**src/rtl/inc16.sv**
```systemverilog
// Registered 16-bit incrementer built from a half-adder ripple chain.
// Define INC16_OVF_FLAG_EN to add the registered signed-overflow output ovf.
module inc16 (
    input  logic        clk,
    input  logic        rst_n,
    input  logic        in_valid,
    input  logic [15:0] in_a,
    output logic        out_valid,
    output logic [15:0] out,
    output logic        carry
`ifdef INC16_OVF_FLAG_EN
    ,
    output logic        ovf
`endif
);

    logic [16:0] c;
    logic [15:0] sum;

    // Carry-in of one makes the chain an incrementer.
    always_comb begin
        c      = '0;
        sum    = '0;
        c[0]   = 1'b1;
        for (int i = 0; i < 16; i++) begin
            sum[i]   = in_a[i] ^ c[i];
            c[i + 1] = in_a[i] & c[i];
        end
    end

    always_ff @(posedge clk) begin
        if (!rst_n) begin
            out       <= '0;
            out_valid <= 1'b0;
            carry     <= 1'b0;
        end else begin
            out_valid <= in_valid;
            if (in_valid) begin
                out   <= sum;
                carry <= c[16];
            end
        end
    end

`ifdef INC16_OVF_FLAG_EN
    always_ff @(posedge clk) begin
        if (!rst_n) begin
            ovf <= 1'b0;
        end else if (in_valid) begin
            ovf <= ~in_a[15] & sum[15];
        end
    end
`endif

endmodule

```
**config.mk**
```make
export PLATFORM = asap7
export DESIGN_NAME = inc16
export DESIGN_NICKNAME = d
export VERILOG_FILES = /design/src/rtl/inc16.sv
export SDC_FILE = /design/constraint.sdc
export NUM_CORES = 1
export LEC_CHECK = 0
export BUFFER_PORTS_ARGS = -buffer_cell BUFx2_ASAP7_75t_R
export CORE_ASPECT_RATIO = 1.25
export CORE_UTILIZATION = 40
export CORNER = BC
export CTS_BUF_LIST = BUFx4_ASAP7_75t_R BUFx8_ASAP7_75t_R
export CTS_CLUSTER_SIZE = 30
export DETAILED_ROUTE_END_ITERATION = 7
export GPL_ROUTABILITY_DRIVEN = 0
export PLACE_DENSITY = 0.66
export SYNTH_ARGS = -nofsm -noshare
export SYNTH_HDL_FRONTEND = slang
export SYNTH_SLANG_ARGS = --single-unit
```
**constraint.sdc**
```tcl
# times in ps, capacitances in fF
create_clock -name clk -period 220 [get_ports clk]
set_input_delay 0 -clock clk [delete_from_list [all_inputs] [get_ports clk]]
set_output_delay 0 -clock clk [all_outputs]
set_load 2 [all_outputs]
```
==> implementation parameters, run 1 <==
Parameter                              Value

Global route
  Total Routing Usage GR    5.594%
  Maximum number of pins on one net before global-route repair    21
  Global-route congestion overflow total    0
  Vias in the first global route    1109
  Global-route wire length before repair    474 µm

STA
  # setup viols final    0
  Fin. max-slew vios    0
  Highest clock rate    8490 MHz
  Tightest slew margin relative to the limit    73.43%
  Final critical-path share of the clock period    53.54%
  Tmin final    117.8 ps
  Unrepaired setup endpoints after global routing    no
  Number of failing hold endpoints at the final stage    0
  Setup TNS    0 ps
  Worst clock skew    0 ps
  Slew at the pin with the worst max-slew slack    85.02 ps

Placed design
  Number of port buffers    36
  Total half-perimeter wirelength after legalization and detailed placement    209.8 µm

Yosys
  Dominant combinational cell family by area after synthesis    compound AO/OA/AOI/OAI gates
  Fraction of the mapped netlist area in compound gates    20.92%
  Post-synthesis share of cell area spent on full adders, half adders and majority gates    0%
  Sequential element share of the synthesized area    35.36%
  Library cells used by synthesis    19
  Synth Net Count    130
  Simple-gate share of the synthesized area    18.57%
  Post-Syn Area    14.84 µm²
  Number of warnings reported in the yosys synthesis log    1
  Number of standard cells after synthesis    111
  Number of flip-flops and latches in the synthesized netlist    18
  XOR/XNOR Fraction of Synth Area    15.62%
  Avg Cell Area, Syn    0.1337 µm²

Worst setup path
  Biggest fanout along the worst timing path    11
  Capturing element type of the critical path    flop
  Launch instance of the worst register-to-register path    carry
  Slowest cell on crit path    AND5x2_ASAP7_75t_R
  Cell-by-cell listing of the critical path    BUFx2 > BUFx2 > AND5x2 > AND4x2 > AND3x1 > OA21x2 > BUFx2
  Buffers & Inverters on Critical Path    3
  Arrival time worst endpoint    149 ps
  Critical Path RT    252 ps
  Endpoint of the worst register-to-register path    carry
  Startpoint type of the worst setup path    primary input
  R2R depth    3
  Kind of cell adding the most delay to the critical path    simple AND/OR/NAND/NOR gates
  R2R setup slack    136 ps
  Biggest cell delay along the critical path    41 ps
  Most common cell on crit path    BUFx2_ASAP7_75t_R
  Critical setup path kind    primary input to flop

Routing
  Detailed router's first-iteration violation count    30
  Mean number of vias per cell    5.219
  Antenna Violating Nets Remaining    0
  Count of unresolved DRC violations after routing    0
  Pre-Repair DR Iteration Count    3
  Post-detailed-route wirelength per cell    1.312 µm
  Total Routed Length    282 µm
  Vias post-DR    1122

Cells and area
  Ratio of cells with drive above 1 in the final layout    65.27%
  Combined area of the multi-input logic cells    8.179 µm²
  Layout overhead on the synthesized area    37.23%
  Number of fillers in the final layout    195
  Count of inserted antenna diode cells    0
  Footprint of the flip-flops and latches    5.249 µm²
  Total Nets Final    187

Hold path
  Endpoint with the worst hold slack    out[4]
  Hold path startpoint    in_a[4]
  Min-Delay Path Depth    3
  Worst hold-check path type    primary input to flop

Clock tree
  Later-pin clock latency in the skew report    38 ps
  Total CTS buffers    3
  Clock H-tree levels    1
  Count of clock tree sinks    18
  Clock-pin slew on the worst setup and hold paths    16 ps
  Clock root buffer    BUFx4_ASAP7_75t_R
  Buffer depth of the longest clock path    2
  Post-cts resize count    0
  TritonCTS clock tree    built

Die
  Die Height    8.810 µm
  Number of top-level design ports    37
  Floorplan row count    24
  Area of the core    34.99 µm²
  Initial core utilization    42.42%
  Total die area    65.62 µm²
  X dimension of the die    7.448 µm

Power and ir drop
  Ratio of total power to cell area    14990 mW/mm²
  Total Power    305.2 µW
  Highest ir drop seen on vdd    5.656 mV
  Leakage power    0.01238 µW

Job
  Count of maximum capacitance violations    0

Run status
  Result of the run    completed
power by group:
group	switching [µW]	internal, µW	leakage [µW]	total, µW
clock network	40.8	53.1	0.000381	93.9
logic	33.7	43.5	0.00911	77.2
registers	2.72	131	0.00289	134
total	77.3	228	0.0124	305
flip-flops by register name, summed over array words and instances, names as in the netlist:
| signal | flops |
|---|---|
| out | 16 |
| out_valid | 1 |
| carry | 1 |
kinds of logic (layout without fill, tap and decap cells):
kind of cell,Yosys count,in the layout
compound gates,30,30
xor+xnor,14,14
buf+inv,25,81
flops,18,18
simple gates,24,24
repair_timing:
| action | CTS | global route |
|---|---|---|
| hold endpoints to repair | 14 | 0 |
| hold buffers | 22 | 0 |
| setup buffers | 0 | 0 |
worst max path at each step:
stage | start | to | slack [ps] | depth (start not counted)
after CTS | in_a[3] | carry | 103 | 7
after global routing | in_a[3] | carry | 100 | 7
final | in_a[3] | carry | 102 | 7
after floorplan | in_a[1] | carry | 98 | 5
after global placement | in_a[1] | out[10] | 73 | 5
after detailed placement | in_a[1] | out[10] | 71 | 5
tightest hold or removal path: cells and delay by family:
kind | cells | cell delay (ps)
compound gates | 1 | 21
xor+xnor | 1 | 18
buf+inv | 1 | 12
per-stage QoR:
| stage | utilization (%) | worst slack, ps | hold WS, ps | instance area (µm²) | instances |
|---|---|---|---|---|---|
| 3_5_place_dp | 52.25 | 71.23 | 26.28 | 18.28 | 189 |
| 5_1_grt | 58.21 | 99.70 | 0.7388 | 20.37 | 215 |
| 2_1_floorplan | - | 98.03 | 11.28 | 14.84 | 111 |
| 4_1_cts | 58.21 | 102.8 | 1.300 | 20.37 | 215 |
| 6_report | 58.21 | 102.2 | 1.325 | 20.37 | 215 |
| 3_3_place_gp | 52.25 | 73.21 | 25.99 | 18.28 | 189 |
area by class of cell:
| type | count | share of cell area, % |
|---|---|---|
| tap | 48 | 6.872 |
| clock buffer | 4 | 2.362 |
| sequential | 18 | 25.77 |
| timing repair buffer | 58 | 20.76 |
| multi-input combinational | 68 | 40.16 |
| inverter | 19 | 4.080 |
synthesized netlist by cell type (all sizes together):
cell | number | area share [%]
BUF | 6 | 3.9
OA21 | 23 | 16
DFFHQN | 18 | 35
XOR2 | 10 | 11
AND2 | 3 | 2.2
AND5 | 3 | 4.7
NAND2 | 7 | 4.1
OA211 | 5 | 3.9
XNOR2 | 4 | 4.3
INV | 19 | 5.6
AND4 | 6 | 4.6
AND3 | 4 | 2.4
NOR2 | 1 | 0.59
AO21 | 2 | 1.2
layer usage:
metal / up-vias / global-route usage (%) / wire length (µm)
M1: 473 / - / -
M2: 567 / 10.89 / 108
M3: 57 / 10.78 / 130
M4: 25 / 1.535 / 16
M5: 0 / 4.257 / 27
M6: 0 / 0 / 0
M7: - / 0 / 0
layout by cell type, fill, tap and decap left out, types with 2 or more instances in the layout:
cell type	Yosys	routed
AO21x1_ASAP7_75t_R	2	2
OA211x2_ASAP7_75t_R	5	5
AND2x2_ASAP7_75t_R	2	2
INVx1_ASAP7_75t_R	19	19
XOR2x1_ASAP7_75t_R	5	5
BUFx4_ASAP7_75t_R	0	3
BUFx2_ASAP7_75t_R	4	58
XNOR2x2_ASAP7_75t_R	4	4
AND5x2_ASAP7_75t_R	2	2
AND4x2_ASAP7_75t_R	5	5
OA21x2_ASAP7_75t_R	23	23
NAND2x1_ASAP7_75t_R	7	7
AND3x1_ASAP7_75t_R	4	4
DFFHQNx1_ASAP7_75t_R	18	18
XOR2x2_ASAP7_75t_R	5	5
(Power assumes the default switching activity.)
==> run 2, diff against run 1 <==
--- a/config.mk
+++ b/config.mk
@@ -13,7 +13,7 @@
 export CTS_CLUSTER_SIZE = 30
 export DETAILED_ROUTE_END_ITERATION = 7
 export GPL_ROUTABILITY_DRIVEN = 0
-export PLACE_DENSITY = 0.66
+export PLACE_DENSITY = 0.68
 export SYNTH_ARGS = -nofsm -noshare
 export SYNTH_HDL_FRONTEND = slang
 export SYNTH_SLANG_ARGS = --single-unit
==> constraint.sdc (replaced) <==
# times in ps, capacitances in fF
create_clock -name clk -period 103 [get_ports clk]
set_input_delay 0 -clock clk [delete_from_list [all_inputs] [get_ports clk]]
set_output_delay 0 -clock clk [all_outputs]
set_load 2 [all_outputs]
==> run 2 against run 1 <==
  * Design area up 4.7%
  * Count of clock-buffer cells in the layout unchanged
  * Core utilization up 2.7 points
  * Die area unchanged
  * Sequential power up 110%
  * Clock power up 110%
  * Critical path depth down 5
  * Largest power group unchanged
==> implementation parameters, run 2 (same netlist as run 1, synthesis figures left out) <==
Parameter                              Value

Cells and area
  Most frequent cells in the layout    38 x BUFx2_ASAP7_75t_R, 26 x BUFx3_ASAP7_75t_R, 23 x OA21x2_ASAP7_75t_R
  Count of inserted antenna diode cells    0 (unchanged)
  Register with the most flip-flops    out
  Ratio of cells with drive above 1 in the final layout    66.67% (+1.4 points)
  Leading cell type in the layout, fill and taps excluded    BUFx2_ASAP7_75t_R
  Top flop regs    out: 16 flops, carry: 1 flops, out_valid: 1 flops
  Final instance area    21.33 µm² (+4.7%)
  Count of placed standard cells in the final layout, fillers left out    222 (+3.3%)
  Largest register FFs    16 (unchanged)
  Total Nets Final    194 (+3.7%)
  Layout overhead on the synthesized area    43.72%

Routing
  Routed length on M2    100 µm (-7.4%)
  Detailed router's first-iteration violation count    5 (-83%)
  Vias post-DR    1184 (+5.5%)
  Sum of M3 wire segment lengths after detailed routing    151 µm (+16%)
  Post-detailed-route wirelength per cell    1.320 µm (+0.62%)
  Mean number of vias per cell    5.333 (+2.2%)
  Pre-Repair DR Iteration Count    2 (-1)
  Routed wl M4    19 µm (+19%)
  Count of unresolved DRC violations after routing    0 (unchanged)
  Total Routed Length    293 µm (+3.9%)
  Antenna Violating Nets Remaining    0 (unchanged)

Worst setup path
  R2R setup slack    9 ps (-127 ps)
  Startpoint type of the worst setup path    flop
  Critical setup path kind    flop to output port
  Biggest cell delay along the critical path    42 ps (about the same)
  Critical Path RT    103 ps (-149 ps)
  Launch instance of the worst register-to-register path    out[11]
  R2R depth    4 (+1)
  Capturing element type of the critical path    output port
  Slowest cell on crit path    DFFHQNx1_ASAP7_75t_R
  Critical path startpoint    carry
  Cell-by-cell listing of the critical path    INVx1 > BUFx3
  Arrival time worst endpoint    101 ps (-48 ps)
  Biggest fanout along the worst timing path    2 (-9)

Hold path
  Worst hold-check path type    primary input to flop
  Min-Delay Path Depth    4 (+1)
  Hold path startpoint    in_a[0]

STA
  Final critical-path share of the clock period    98.32%
  Fin. max-slew vios    0 (unchanged)
  Hold slack    5.686 ps (+4.362 ps)
  Slew at the pin with the worst max-slew slack    46.18 ps (-38.84 ps)
  Tightest slew margin relative to the limit    85.57% (+12 points)
  Highest clock rate    9874 MHz
  Worst clock skew    0 ps (unchanged)
  # setup viols final    0 (unchanged)
  Number of failing hold endpoints at the final stage    0 (unchanged)
  Tmin final    101.3 ps
  Unrepaired setup endpoints after global routing    yes

Clock tree
  Buffer depth of the longest clock path    2 (unchanged)
  Clock-pin slew on the worst setup and hold paths    16 ps (about the same)
  Clock root buffer    BUFx4_ASAP7_75t_R
  TritonCTS clock tree    built
  Clock H-tree levels    1 (unchanged)
  Total CTS buffers    3 (unchanged)
  Count of clock tree sinks    18 (unchanged)
  Later-pin clock latency in the skew report    38 ps (about the same)

Job
  Count of maximum capacitance violations    0 (unchanged)

Power and ir drop
  Leakage power    0.01346 µW (+8.8%)
  Highest ir drop seen on vdd    14.82 mV (+160%)
  Ratio of total power to cell area    31230 mW/mm² (+110%)

Global route
  Total Routing Usage GR    5.802% (+0.21 points)
  Maximum number of pins on one net before global-route repair    20 (-4.8%)
  Vias in the first global route    1202 (+8.4%)
  Global-route wire length before repair    493 µm (+4.0%)
  Global-route congestion overflow total    0 (unchanged)

Die
  Number of top-level design ports    37 (unchanged)
  X dimension of the die    7.448 µm (unchanged)
  Die Height    8.810 µm (unchanged)
  Total die area    65.62 µm² (unchanged)
  Area of the core    34.99 µm² (unchanged)
  Floorplan row count    24 (unchanged)
  Initial core utilization    42.42% (unchanged)

Placed design
  Number of port buffers    36 (unchanged)
  Number of placed instances with taps included    206 (+9.0%)
  Total placed instance area    19.83 µm² (+8.5%)
  Total half-perimeter wirelength after legalization and detailed placement    227.4 µm (+8.4%)

Run status
  Result of the run    completed
==> run 2: final timing paths <==
check,end
worst max-delay path,carry
worst max register to register,out[11]
worst min register to register,out[0]
worst min-delay path,out[0]
==> run 2: repair_timing <==
| action | CTS | global route |
|---|---|---|
| endpoints found under the hold margin | 8 | 0 |
| cloned | 0 | 0 |
| hold buffers | 9 | 0 |
| gates resized for setup | 0 | 7 |
| setup buffers | 2 | 1 |
| setup endpoints to repair | 2 | 7 |
==> run 2: power breakdown <==
| group | internal [µW] | switching, µW |
|---|---|---|
| clock | 113 | 84.2 |
| sequential | 281 | 5.47 |
| combinational | 107 | 75.5 |
==> run 2: worst max-delay path: cells and delay by family, from the launching register on <==
family | cells | cell delay (ps)
buffers and inverters | 2 | 21
flip-flops | 1 | 42
==> run 2: layout make-up <==
| cell class | instances | area, µm² |
|---|---|---|
| Timing Repair Buffer | 65 | 5.190 |
| Fill cell | 204 | 13.66 |
| Clock buffer | 4 | 0.4811 |
| Tap cell | 48 | 1.400 |
| Multi-Input combinational cell | 68 | 8.179 |
| Inverter | 19 | 0.8311 |
| Sequential cell | 18 | 5.249 |
==> run 2: metal layers <==
layer,track usage (%),vias to the layer above,part of all wire [%]
M1,-,485,-
M6,0,0,0
M7,0,-,0
M3,12.39,61,52
M4,1.473,26,6.5
M2,10.62,612,34
M5,3.685,0,7.5
==> run 2: through the flow <==
step	setup TNS [ps]	setup WS, ps	power, µW	util [%]
after global placement	-329.3	-34.16	461.7	56.67
after detailed placement	-342.3	-35.42	463.4	56.67
final	0	1.729	666.1	60.96
after floorplan	-137.5	-17.77	395.7	-
after CTS	0	0.4561	665.6	60.42
after global routing	-2.268	-1.379	684.4	60.96
